### src/rtl/m_wbgpio_pkg.sv
// Shared address map and byte-lane helper for the midgetv Wishbone GPIO slave.
package m_wbgpio_pkg;

    localparam logic [3:0] A_OUT    = 4'd0;
    localparam logic [3:0] A_OUTSET = 4'd1;
    localparam logic [3:0] A_OUTCLR = 4'd2;
    localparam logic [3:0] A_IN     = 4'd3;
    localparam logic [3:0] A_DUTY0  = 4'd4;

    // Expand SEL into a 32-bit bit mask, one byte per select line.
    function automatic logic [31:0] lane_mask(input logic [3:0] sel);
        logic [31:0] m;
        for (int unsigned b = 0; b < 4; b++) begin
            m[8*b +: 8] = {8{sel[b]}};
        end
        return m;
    endfunction

endpackage

### src/rtl/m_wbgpio_if.sv
// Wishbone classic bus bundle between m_midgetv_core and the GPIO slave.
interface m_wbgpio_if;

    logic        CYC_I;
    logic        STB_I;
    logic        WE_I;
    logic [3:0]  ADR_I;
    logic [31:0] DAT_I;
    logic [3:0]  SEL_I;
    logic [31:0] DAT_O;
    logic        ACK_O;

    modport master (
        output CYC_I, STB_I, WE_I, ADR_I, DAT_I, SEL_I,
        input  DAT_O, ACK_O
    );

    modport slave (
        input  CYC_I, STB_I, WE_I, ADR_I, DAT_I, SEL_I,
        output DAT_O, ACK_O
    );

endinterface

### src/rtl/m_pwmchan.sv
// One PWM channel: bus-written shadow duty, reloaded into the active duty at counter wrap.
module m_pwmchan #(
    parameter int PWMBITS = 8
) (
    input  logic               CLK_I,
    input  logic               RST_I,
    input  logic [PWMBITS-1:0] cnt,
    input  logic               wrap,
    input  logic               wr,
    input  logic [PWMBITS-1:0] duty,
    output logic [PWMBITS-1:0] shadow,
    output logic               pwm_o
);

    logic [PWMBITS-1:0] active;

    always_ff @(posedge CLK_I or posedge RST_I) begin
        if (RST_I) begin
            shadow <= '0;
            active <= '0;
            pwm_o  <= 1'b0;
        end else begin
            if (wr) begin
                shadow <= duty;
            end
            // A write on the wrap edge is seen by active only at the next wrap.
            if (wrap) begin
                active <= shadow;
            end
            pwm_o <= (cnt < active);
        end
    end

endmodule

### src/rtl/m_wbgpio.sv
// Wishbone classic GPIO slave: output port with set/clear aliases, synchronised inputs, LED PWM.
module m_wbgpio
    import m_wbgpio_pkg::*;
#(
    parameter int          NOUT       = 4,
    parameter int          NIN        = 1,
    parameter int          SYNCSTAGES = 2,
    parameter int          NPWM       = 3,
    parameter int          PWMBITS    = 8,
    parameter logic [31:0] OUTRST     = 32'h1
) (
    input  logic                             CLK_I,
    input  logic                             RST_I,
    m_wbgpio_if.slave                        wb,
    output logic [NOUT-1:0]                  gpo,
    input  logic [NIN-1:0]                   gpi,
    output logic [((NPWM > 0) ? NPWM : 1)-1:0] pwm_o
);

    localparam int NPW = (NPWM > 0) ? NPWM : 1;

    logic                             req;
    logic                             wr;
    logic [NOUT-1:0]                  gmask;
    logic [NOUT-1:0]                  gdat;
    logic [PWMBITS-1:0]               dmask;
    logic [PWMBITS-1:0]               ddat;
    logic [SYNCSTAGES-1:0][NIN-1:0]   sync_q;
    logic [PWMBITS-1:0]               cnt;
    logic                             wrap;
    logic [PWMBITS-1:0]               shadow [NPW];
    logic [31:0]                      rdata;

    assign req   = wb.CYC_I & wb.STB_I & ~wb.ACK_O;
    assign wr    = req & wb.WE_I;
    assign gmask = NOUT'(lane_mask(wb.SEL_I));
    assign gdat  = NOUT'(wb.DAT_I) & gmask;
    assign dmask = PWMBITS'(lane_mask(wb.SEL_I));
    assign ddat  = PWMBITS'(wb.DAT_I) & dmask;
    assign wrap  = &cnt;

    always_ff @(posedge CLK_I or posedge RST_I) begin
        if (RST_I) begin
            wb.ACK_O <= 1'b0;
            wb.DAT_O <= '0;
        end else begin
            wb.ACK_O <= req;
            if (req) begin
                wb.DAT_O <= rdata;
            end
        end
    end

    always_ff @(posedge CLK_I or posedge RST_I) begin
        if (RST_I) begin
            gpo <= NOUT'(OUTRST);
        end else if (wr) begin
            case (wb.ADR_I)
                A_OUT:    gpo <= (gpo & ~gmask) | gdat;
                A_OUTSET: gpo <= gpo | gdat;
                A_OUTCLR: gpo <= gpo & ~gdat;
                default:  gpo <= gpo;
            endcase
        end
    end

    always_ff @(posedge CLK_I or posedge RST_I) begin
        if (RST_I) begin
            sync_q <= '0;
            cnt    <= '0;
        end else begin
            sync_q <= {sync_q[SYNCSTAGES-2:0], gpi};
            cnt    <= cnt + 1'b1;
        end
    end

    always_comb begin
        rdata = '0;
        case (wb.ADR_I)
            A_OUT, A_OUTSET, A_OUTCLR: rdata = 32'(gpo);
            A_IN:                      rdata = 32'(sync_q[SYNCSTAGES-1]);
            default: begin
                for (int unsigned k = 0; k < unsigned'(NPWM); k++) begin
                    if (wb.ADR_I == 4'(32'(A_DUTY0) + k)) begin
                        rdata = 32'(shadow[k]);
                    end
                end
            end
        endcase
    end

    generate
        if (NPWM > 0) begin : g_pwm
            for (genvar k = 0; k < NPWM; k++) begin : g_ch
                m_pwmchan #(
                    .PWMBITS(PWMBITS)
                ) u_ch (
                    .CLK_I (CLK_I),
                    .RST_I (RST_I),
                    .cnt   (cnt),
                    .wrap  (wrap),
                    .wr    (wr && (wb.ADR_I == 4'(int'(A_DUTY0) + k))),
                    .duty  ((shadow[k] & ~dmask) | ddat),
                    .shadow(shadow[k]),
                    .pwm_o (pwm_o[k])
                );
            end
        end else begin : g_nopwm
            assign pwm_o     = '0;
            assign shadow[0] = '0;
        end
    endgenerate

endmodule
### src/flat_wrapper.sv
// flat-port wrapper written by rule: the top's interface ports become plain ports
module m_wbgpio_flat import m_wbgpio_pkg::*;
#(
    parameter int          NOUT       = 4,
    parameter int          NIN        = 1,
    parameter int          SYNCSTAGES = 2,
    parameter int          NPWM       = 3,
    parameter int          PWMBITS    = 8,
    parameter logic [31:0] OUTRST     = 32'h1
)
  (CLK_I, RST_I, gpo, gpi, pwm_o, wb_CYC_I, wb_STB_I, wb_WE_I, wb_ADR_I, wb_DAT_I, wb_SEL_I, wb_DAT_O, wb_ACK_O);
  m_wbgpio_if wb_i ();
  input  logic CLK_I;
  input  logic RST_I;
  output logic [NOUT-1:0] gpo;
  input  logic [NIN-1:0] gpi;
  output logic [((NPWM > 0) ? NPWM : 1)-1:0] pwm_o;
  input wire logic [$bits(wb_i.CYC_I)-1:0] wb_CYC_I;
  input wire logic [$bits(wb_i.STB_I)-1:0] wb_STB_I;
  input wire logic [$bits(wb_i.WE_I)-1:0] wb_WE_I;
  input wire logic [$bits(wb_i.ADR_I)-1:0] wb_ADR_I;
  input wire logic [$bits(wb_i.DAT_I)-1:0] wb_DAT_I;
  input wire logic [$bits(wb_i.SEL_I)-1:0] wb_SEL_I;
  output wire logic [$bits(wb_i.DAT_O)-1:0] wb_DAT_O;
  output wire logic [$bits(wb_i.ACK_O)-1:0] wb_ACK_O;
  assign wb_i.CYC_I = wb_CYC_I;
  assign wb_i.STB_I = wb_STB_I;
  assign wb_i.WE_I = wb_WE_I;
  assign wb_i.ADR_I = wb_ADR_I;
  assign wb_i.DAT_I = wb_DAT_I;
  assign wb_i.SEL_I = wb_SEL_I;
  assign wb_DAT_O = wb_i.DAT_O;
  assign wb_ACK_O = wb_i.ACK_O;
  m_wbgpio #(.NOUT(NOUT), .NIN(NIN), .SYNCSTAGES(SYNCSTAGES), .NPWM(NPWM), .PWMBITS(PWMBITS), .OUTRST(OUTRST)) u_core (.CLK_I(CLK_I), .RST_I(RST_I), .wb(wb_i), .gpo(gpo), .gpi(gpi), .pwm_o(pwm_o));
endmodule
### config.mk
export PLATFORM = ihp-sg13g2
export DESIGN_NAME = m_wbgpio_flat
export DESIGN_NICKNAME = d
export VERILOG_FILES = /design/src/rtl/m_wbgpio_pkg.sv /design/src/rtl/m_wbgpio_if.sv /design/src/rtl/m_pwmchan.sv /design/src/rtl/m_wbgpio.sv /design/src/flat_wrapper.sv
export SDC_FILE = /design/constraint.sdc
export NUM_CORES = 1
export LEC_CHECK = 0
export ABC_AREA = 1
export BUFFER_PORTS_ARGS = -buffer_cell sg13g2_buf_4
export CAP_MARGIN = 0
export CORE_UTILIZATION = 45
export DETAILED_ROUTE_END_ITERATION = 10
export PLACE_DENSITY = 0.76
export SLEW_MARGIN = 20
export SYNTH_ARGS = -nofsm -noshare
export SYNTH_HDL_FRONTEND = slang
export SYNTH_SLANG_ARGS = --single-unit
### constraint.sdc
create_clock -name CLK_I -period 1.94 [get_ports CLK_I]
set_clock_uncertainty 0.05 [all_clocks]
set_input_delay 0.388 -clock CLK_I [delete_from_list [all_inputs] [get_ports CLK_I]]
set_output_delay 0.388 -clock CLK_I [all_outputs]
set_load 0.02 [all_outputs]
# Word level (Yosys, flattened, before mapping)
# Index checks and enable logic that the tools add are counted.
# classes
n_addsub	1
multipliers	0
div	0
order_cmp	3
n_eq_ne	6
n_shift	0
n_mux	5
bitwise_logic	19
n_reduce_logical	8
# op_table
op	count
32-bit one-hot mux with 2 select lines	1
8-bit AND	4
8-bit less-than comparator	3
8-bit 2-to-1 mux	3
8-bit OR	3
4-bit AND	3
4-bit by 3-bit equality test with 1-bit output (second input constant)	3
4-bit one-hot mux with 3 select lines	1
8-bit by 1-bit adder with 8-bit output (second input constant)	1
4-bit by 2-bit equality test with 1-bit output (second input constant)	2
4-bit NOT	2
8-bit NOT	1
4-bit OR	2
8-bit AND reduction	1
4-bit by 1-bit equality test with 1-bit output (second input constant)	1
4-bit logical NOT	1
1-bit AND	3
1-bit logical AND	3
3-bit nonzero test	1
3-bit OR reduction	1
2-bit AND reduction	1
1-bit NOT	1
# totals
reg_bits	98
latch_bits	0
ram_bits	0
rom_bits	0
input_bits	46
output_inout_bits	40
n_memories	0

# Logic depth before layout (Yosys ltp)
# logic_depth
ltp_word	5
ltp_mapped	12
depth_no_buf	12

# Modules after synthesis
# A second synthesis with hierarchy kept.
# unflattened
cells_unflattened	459
area_unflattened_um2	6996.0
# by_module_without_submodules
module	n_inst	cells_per_inst	area_each_um2
m_pwmchan	3	76	1406.1
m_wbgpio	1	231	2777.8

# Worst setup path after synthesis
# No wires, ideal clock.
# synth_path
path_type	input -> register
from	input wb_STB_I
to	register u_core.gpo[1]
t_arrival_ns	1.102
t_required_ns	1.773
slack_ns	0.671
cell_stages	7
cell_sequence	nand3b_1 > buf_2 > nor2b_1 > nand2_1 > nor3_1 > and2_1 > a21o_1
# synth_between
elab_chain_len	4
# synth_rtl
item	line	rtl
from (decl)	flat_wrapper.sv:19	input wire logic [$bits(wb_i.STB_I)-1:0] wb_STB_I;
1-bit AND (2 in a row)	m_wbgpio.sv:34	assign req = wb.CYC_I & wb.STB_I & ~wb.ACK_O;
1-bit AND	m_wbgpio.sv:35	assign wr = req & wb.WE_I;
2-bit AND reduction (no source line)	-	
to (signal assigned)	m_wbgpio.sv:56	gpo <= NOUT'(OUTRST);
to (signal assigned)	m_wbgpio.sv:59	A_OUT: gpo <= (gpo & ~gmask) | gdat;
to (signal assigned)	m_wbgpio.sv:60	A_OUTSET: gpo <= gpo | gdat;
to (decl)	m_wbgpio.sv:15	output logic [NOUT-1:0] gpo,
# No other way between the ends.
# A chain may end at the register's enable or synchronous reset.

# Final worst setup path
# layout_path
from	register u_core.cnt[2]
to	register u_core.g_pwm.g_ch[1].u_ch.active[3]
# layout_between
elab_chain_len	1
# layout_rtl
item	line	rtl
from (decl)	m_wbgpio.sv:29	logic [PWMBITS-1:0] cnt;
from (signal assigned)	m_wbgpio.sv:73	cnt <= cnt + 1'b1;
8-bit AND reduction	m_wbgpio.sv:40	assign wrap = &cnt;
to (signal assigned)	m_pwmchan.sv:28	active <= shadow;
to (decl)	m_pwmchan.sv:15	logic [PWMBITS-1:0] active;
# No other way between the ends.

==> results by group <==
Critical path
  • Max stage delay cell, worst path: sg13g2_dfrbpq_1
  • Critical path required time: 2.10 ns
  • Startpoint kind of the worst setup timing path: flop
  • Worst reg2reg startpoint: u_core.cnt[2]$_DFF_PP0_
  • Flop-to-flop setup slack: 0.52 ns
  • End point of the critical path: u_core.g_pwm.g_ch[1].u_ch.active[3]$_DFFE_PP0P_
  • Launching instance or port of the critical path: u_core.cnt[2]$_DFF_PP0_
  • Delay of the slowest cell on the worst path: 0.25 ns
  • Largest delay share family, worst path: simple AND/OR/NAND/NOR gates
  • Number of cells on the critical path: 11
  • Critical path peak fanout: 6
  • Crit path capture type: flop
  • Worst setup path category: flop to flop
  • Critical path buffers and inverters: 3
  • List of cells traversed by the critical path: inv_1 > nor2_2 > nand2_2 > nor2_2 > nand2_2 > nor2_2 > nand2_2 > buf_1 > buf_1 > nand2_1 > o21ai_1
  • Crit path DAT: 1.59 ns
  • Cells on worst reg2reg path: 11
  • Reg2Reg Capture Point: u_core.g_pwm.g_ch[1].u_ch.active[3]$_DFFE_PP0P_

Synthesis
  • Number of library cell types mapped by synthesis: 27
  • Count of state elements after synthesis: 74
  • Share of the yosys chip area belonging to registers: 57.5%
  • Synthesized instance count: 383
  • Area of the mapped netlist: 6310 sq um
  • Warning count from the yosys run: 1
  • Average instance area after synthesis: 16.5 sq um

Finish
  • Fill count: 718
  • N_diodes: 0
  • Most used cells in the layout excluding fill and tap cells: sg13g2_dfrbpq_1 (74), sg13g2_inv_1 (61), sg13g2_nand2_1 (52), sg13g2_o21ai_1 (36), sg13g2_buf_4 (35)
  • Share of layout cells above drive strength 1: 13.9%
  • Area occupied by multi-input gates: 1990 sq um
  • Layout Area Growth over Synthesis: 14.6%
  • Sequential Area: 3630 sq um
  • Final net count: 495
  • Most common library cell in the layout ignoring fill and taps: sg13g2_dfrbpq_1
  • Final std cell area, no fill: 7230 sq um

Outcome
  • Status: finished with violations
  • Violations in the final reports: max-fanout violations

GRT
  • Overflow left after global routing: 0
  • First-pass GRT wire length: 16300 microns
  • Via count of the first global-routing pass: 2658
  • Number of antenna violations at the first check in global routing: 0
  • Total track usage: 6.08%
  • Pin count of the biggest net entering global routing: 17

Power and ir drop
  • Net Sw Frac: 15.8%
  • Worst IR drop on VDD: 3.38 mV
  • Pleak: 431 nW
  • Share of total power in combinational logic: 6.1%
  • Internal Dissipation: 2.86 mW
  • Total net switching power: 0.537 mW
  • Cell area power density: 470 nW/um^2
  • Clock group share of total power: 29.8%
  • Proportion of power drawn by flip-flops and latches: 64.1%

Timing
  • Highest Clock Rate: 703 MHz
  • Transition time at the pin with the least slew margin: 0.302 ns
  • Pins over their fanout limit: 1
  • Setup repair after global routing missed its margin: no
  • Worst max-slew margin expressed relative to the limit: 88.0%
  • Part of the cycle the worst path needs: 73.3%
  • Setup TNS: 0 ns
  • Final hold violation count: 0
  • Number of setup violations in the final report: 0
  • Minimum clock period: 1.42 ns
  • Count of final max-slew check failures: 0

Route
  • Metal2 Wirelength: 5300 microns
  • Total length of routed Metal4 wires: 388 microns
  • Number of nets still failing antenna checks after routing: 0
  • Routed Wire Length: 9910 microns
  • Residual DRC count: 0
  • Length of the first detailed-routing pass in iterations: 4
  • First-iteration detailed-routing DRC count: 179
  • Via density per instance: 5.82
  • DR vias: 2635
  • DR WL/cell: 21.9 microns
  • Metal3 wire len: 4210 microns
  • Top routing layer used: Metal4

Clocking
  • Library cell used as clock root buffer: sg13g2_buf_4
  • Hold buffer count at CTS: 0
  • Insertion delay to the later sink of the worst-skew pair: 0.33 ns
  • Sinks on the clock net: 74
  • Clock Path Buffers: 2
  • # resized after CTS: 0
  • Number of buffers inserted to repair setup after CTS: 0
  • Worst-path clk slew: 0.03 ns
  • Clock tree from TritonCTS: built
  • Num CTS Buffers: 17
  • Number of levels in the clock H-tree: 4

Floorplan
  • Well tap count: 0
  • Y dimension of the die: 153 microns
  • I/O pin count: 86
  • Area inside the core boundary: 13400 sq um
  • Horizontal extent of the die: 153 microns
  • Die ar.: 23500 sq um
  • Number of cell rows: 30
  • Initial Util: 47.1%

Placement
  • Number of I/O port buffers: 34
  • Final HPWL from detailed placement: 8050 microns
  • Routability congestion estimate from global placement: 0.530
  • DP Area: 6800 sq um

Min path
  • HP Class: primary input to flop

Job
  • Max Cap Violations: 0
[power by group through the flow]
stage / combinational (mW) / clock (mW) / sequential, mW
after floorplan: 0.100 / 0 / 2.21
after global placement: 0.201 / 0 / 2.20
after detailed placement: 0.205 / 0 / 2.20
after CTS: 0.206 / 1.04 / 2.18
after global routing: 0.227 / 1.10 / 2.18
final: 0.206 / 1.01 / 2.18
[through the flow]
stage               total power [mW]  std cells  util [%]  setup slack, ns  hold slack, ns
finish                          3.40        453      54.0            0.518          0.0917
global route                    3.51        453      54.0            0.385          0.0596
CTS                             3.42        453      54.0            0.508          0.0823
detailed placement              2.40        430      50.8            0.400           0.141
global placement                2.40        430      50.8            0.445           0.138
floorplan                       2.31        406         -          0.00634           0.134
[cells in the mapped netlist]
library cell,number,area share (%)
sg13g2_a21o_1,3,0.60
sg13g2_a21oi_1,27,3.9
sg13g2_a221oi_1,3,0.69
sg13g2_a22oi_1,30,5.2
sg13g2_and2_1,2,0.29
sg13g2_and3_1,1,0.20
sg13g2_buf_1,29,3.3
sg13g2_buf_16,1,0.72
sg13g2_buf_2,4,0.58
sg13g2_buf_4,5,1.2
sg13g2_buf_8,1,0.37
sg13g2_dfrbpq_1,74,57
sg13g2_inv_1,55,4.7
sg13g2_mux2_1,5,1.4
sg13g2_nand2_1,52,6.0
sg13g2_nand2_2,4,0.69
sg13g2_nand2b_1,5,0.72
sg13g2_nand3_1,5,0.72
sg13g2_nand3b_1,1,0.20
sg13g2_nor2_1,25,2.9
sg13g2_nor2_2,3,0.52
sg13g2_nor2b_1,2,0.29
sg13g2_nor3_1,1,0.14
sg13g2_nor3_2,2,0.52
sg13g2_o21ai_1,36,5.2
sg13g2_tielo,1,0.12
sg13g2_xnor2_1,6,1.4
[logic make-up (layout without fill, tap and decap cells)]
logic type / after synthesis / in the layout / synth area share [%]
multiplexers: 5 / 5 / 1.44
buffers and inverters: 95 / 142 / 10.9
AND/OR/NAND/NOR: 103 / 103 / 13.1
AO/OA/AOI/OAI: 99 / 99 / 15.5
other: 1 / 24 / 0.115
XOR/XNOR: 6 / 6 / 1.38
flip-flops: 74 / 74 / 57.5
[how the worst min path moves through the flow]
stage                                from                         end  slack (ns)  cells past startpoint
6_report                              gpi  u_core.sync_q[0]$_DFF_PP0_        0.09                      1
5_1_grt                               gpi  u_core.sync_q[0]$_DFF_PP0_        0.06                      1
4_1_cts                               gpi  u_core.sync_q[0]$_DFF_PP0_        0.08                      1
3_5_place_dp   u_core.sync_q[0]$_DFF_PP0_  u_core.sync_q[1]$_DFF_PP0_        0.14                      0
3_3_place_gp   u_core.sync_q[0]$_DFF_PP0_  u_core.sync_q[1]$_DFF_PP0_        0.14                      0
2_1_floorplan  u_core.sync_q[0]$_DFF_PP0_  u_core.sync_q[1]$_DFF_PP0_        0.13                      0
[layer usage]
metal	GRT usage, %	up-vias
Metal1	-	1408
Metal5	0	-
Metal2	15.9	1155
Metal4	0	0
Metal3	9.21	72
[flip-flops by register name, summed over array words and instances (netlist names)]
register and count:
u_core.g_pwm.g_ch.u_ch.active 24, u_core.g_pwm.g_ch.u_ch.shadow 24, u_core.cnt 8, u_core.wb.DAT_O 8, u_core.gpo 4, u_core.g_pwm.g_ch.u_ch.pwm_o 3
u_core.sync_q 2, u_core.wb.ACK_O 1
[area by class of cell]
class	instances	area share, %
multi-input combinational	213	27.5
inverter	55	4.14
clock buffer	17	5.42
clock inverter	6	0.452
tie	24	2.41
sequential	74	50.2
timing repair buffer	64	9.92
No activity file was read; power rests on OpenSTA's default activity.
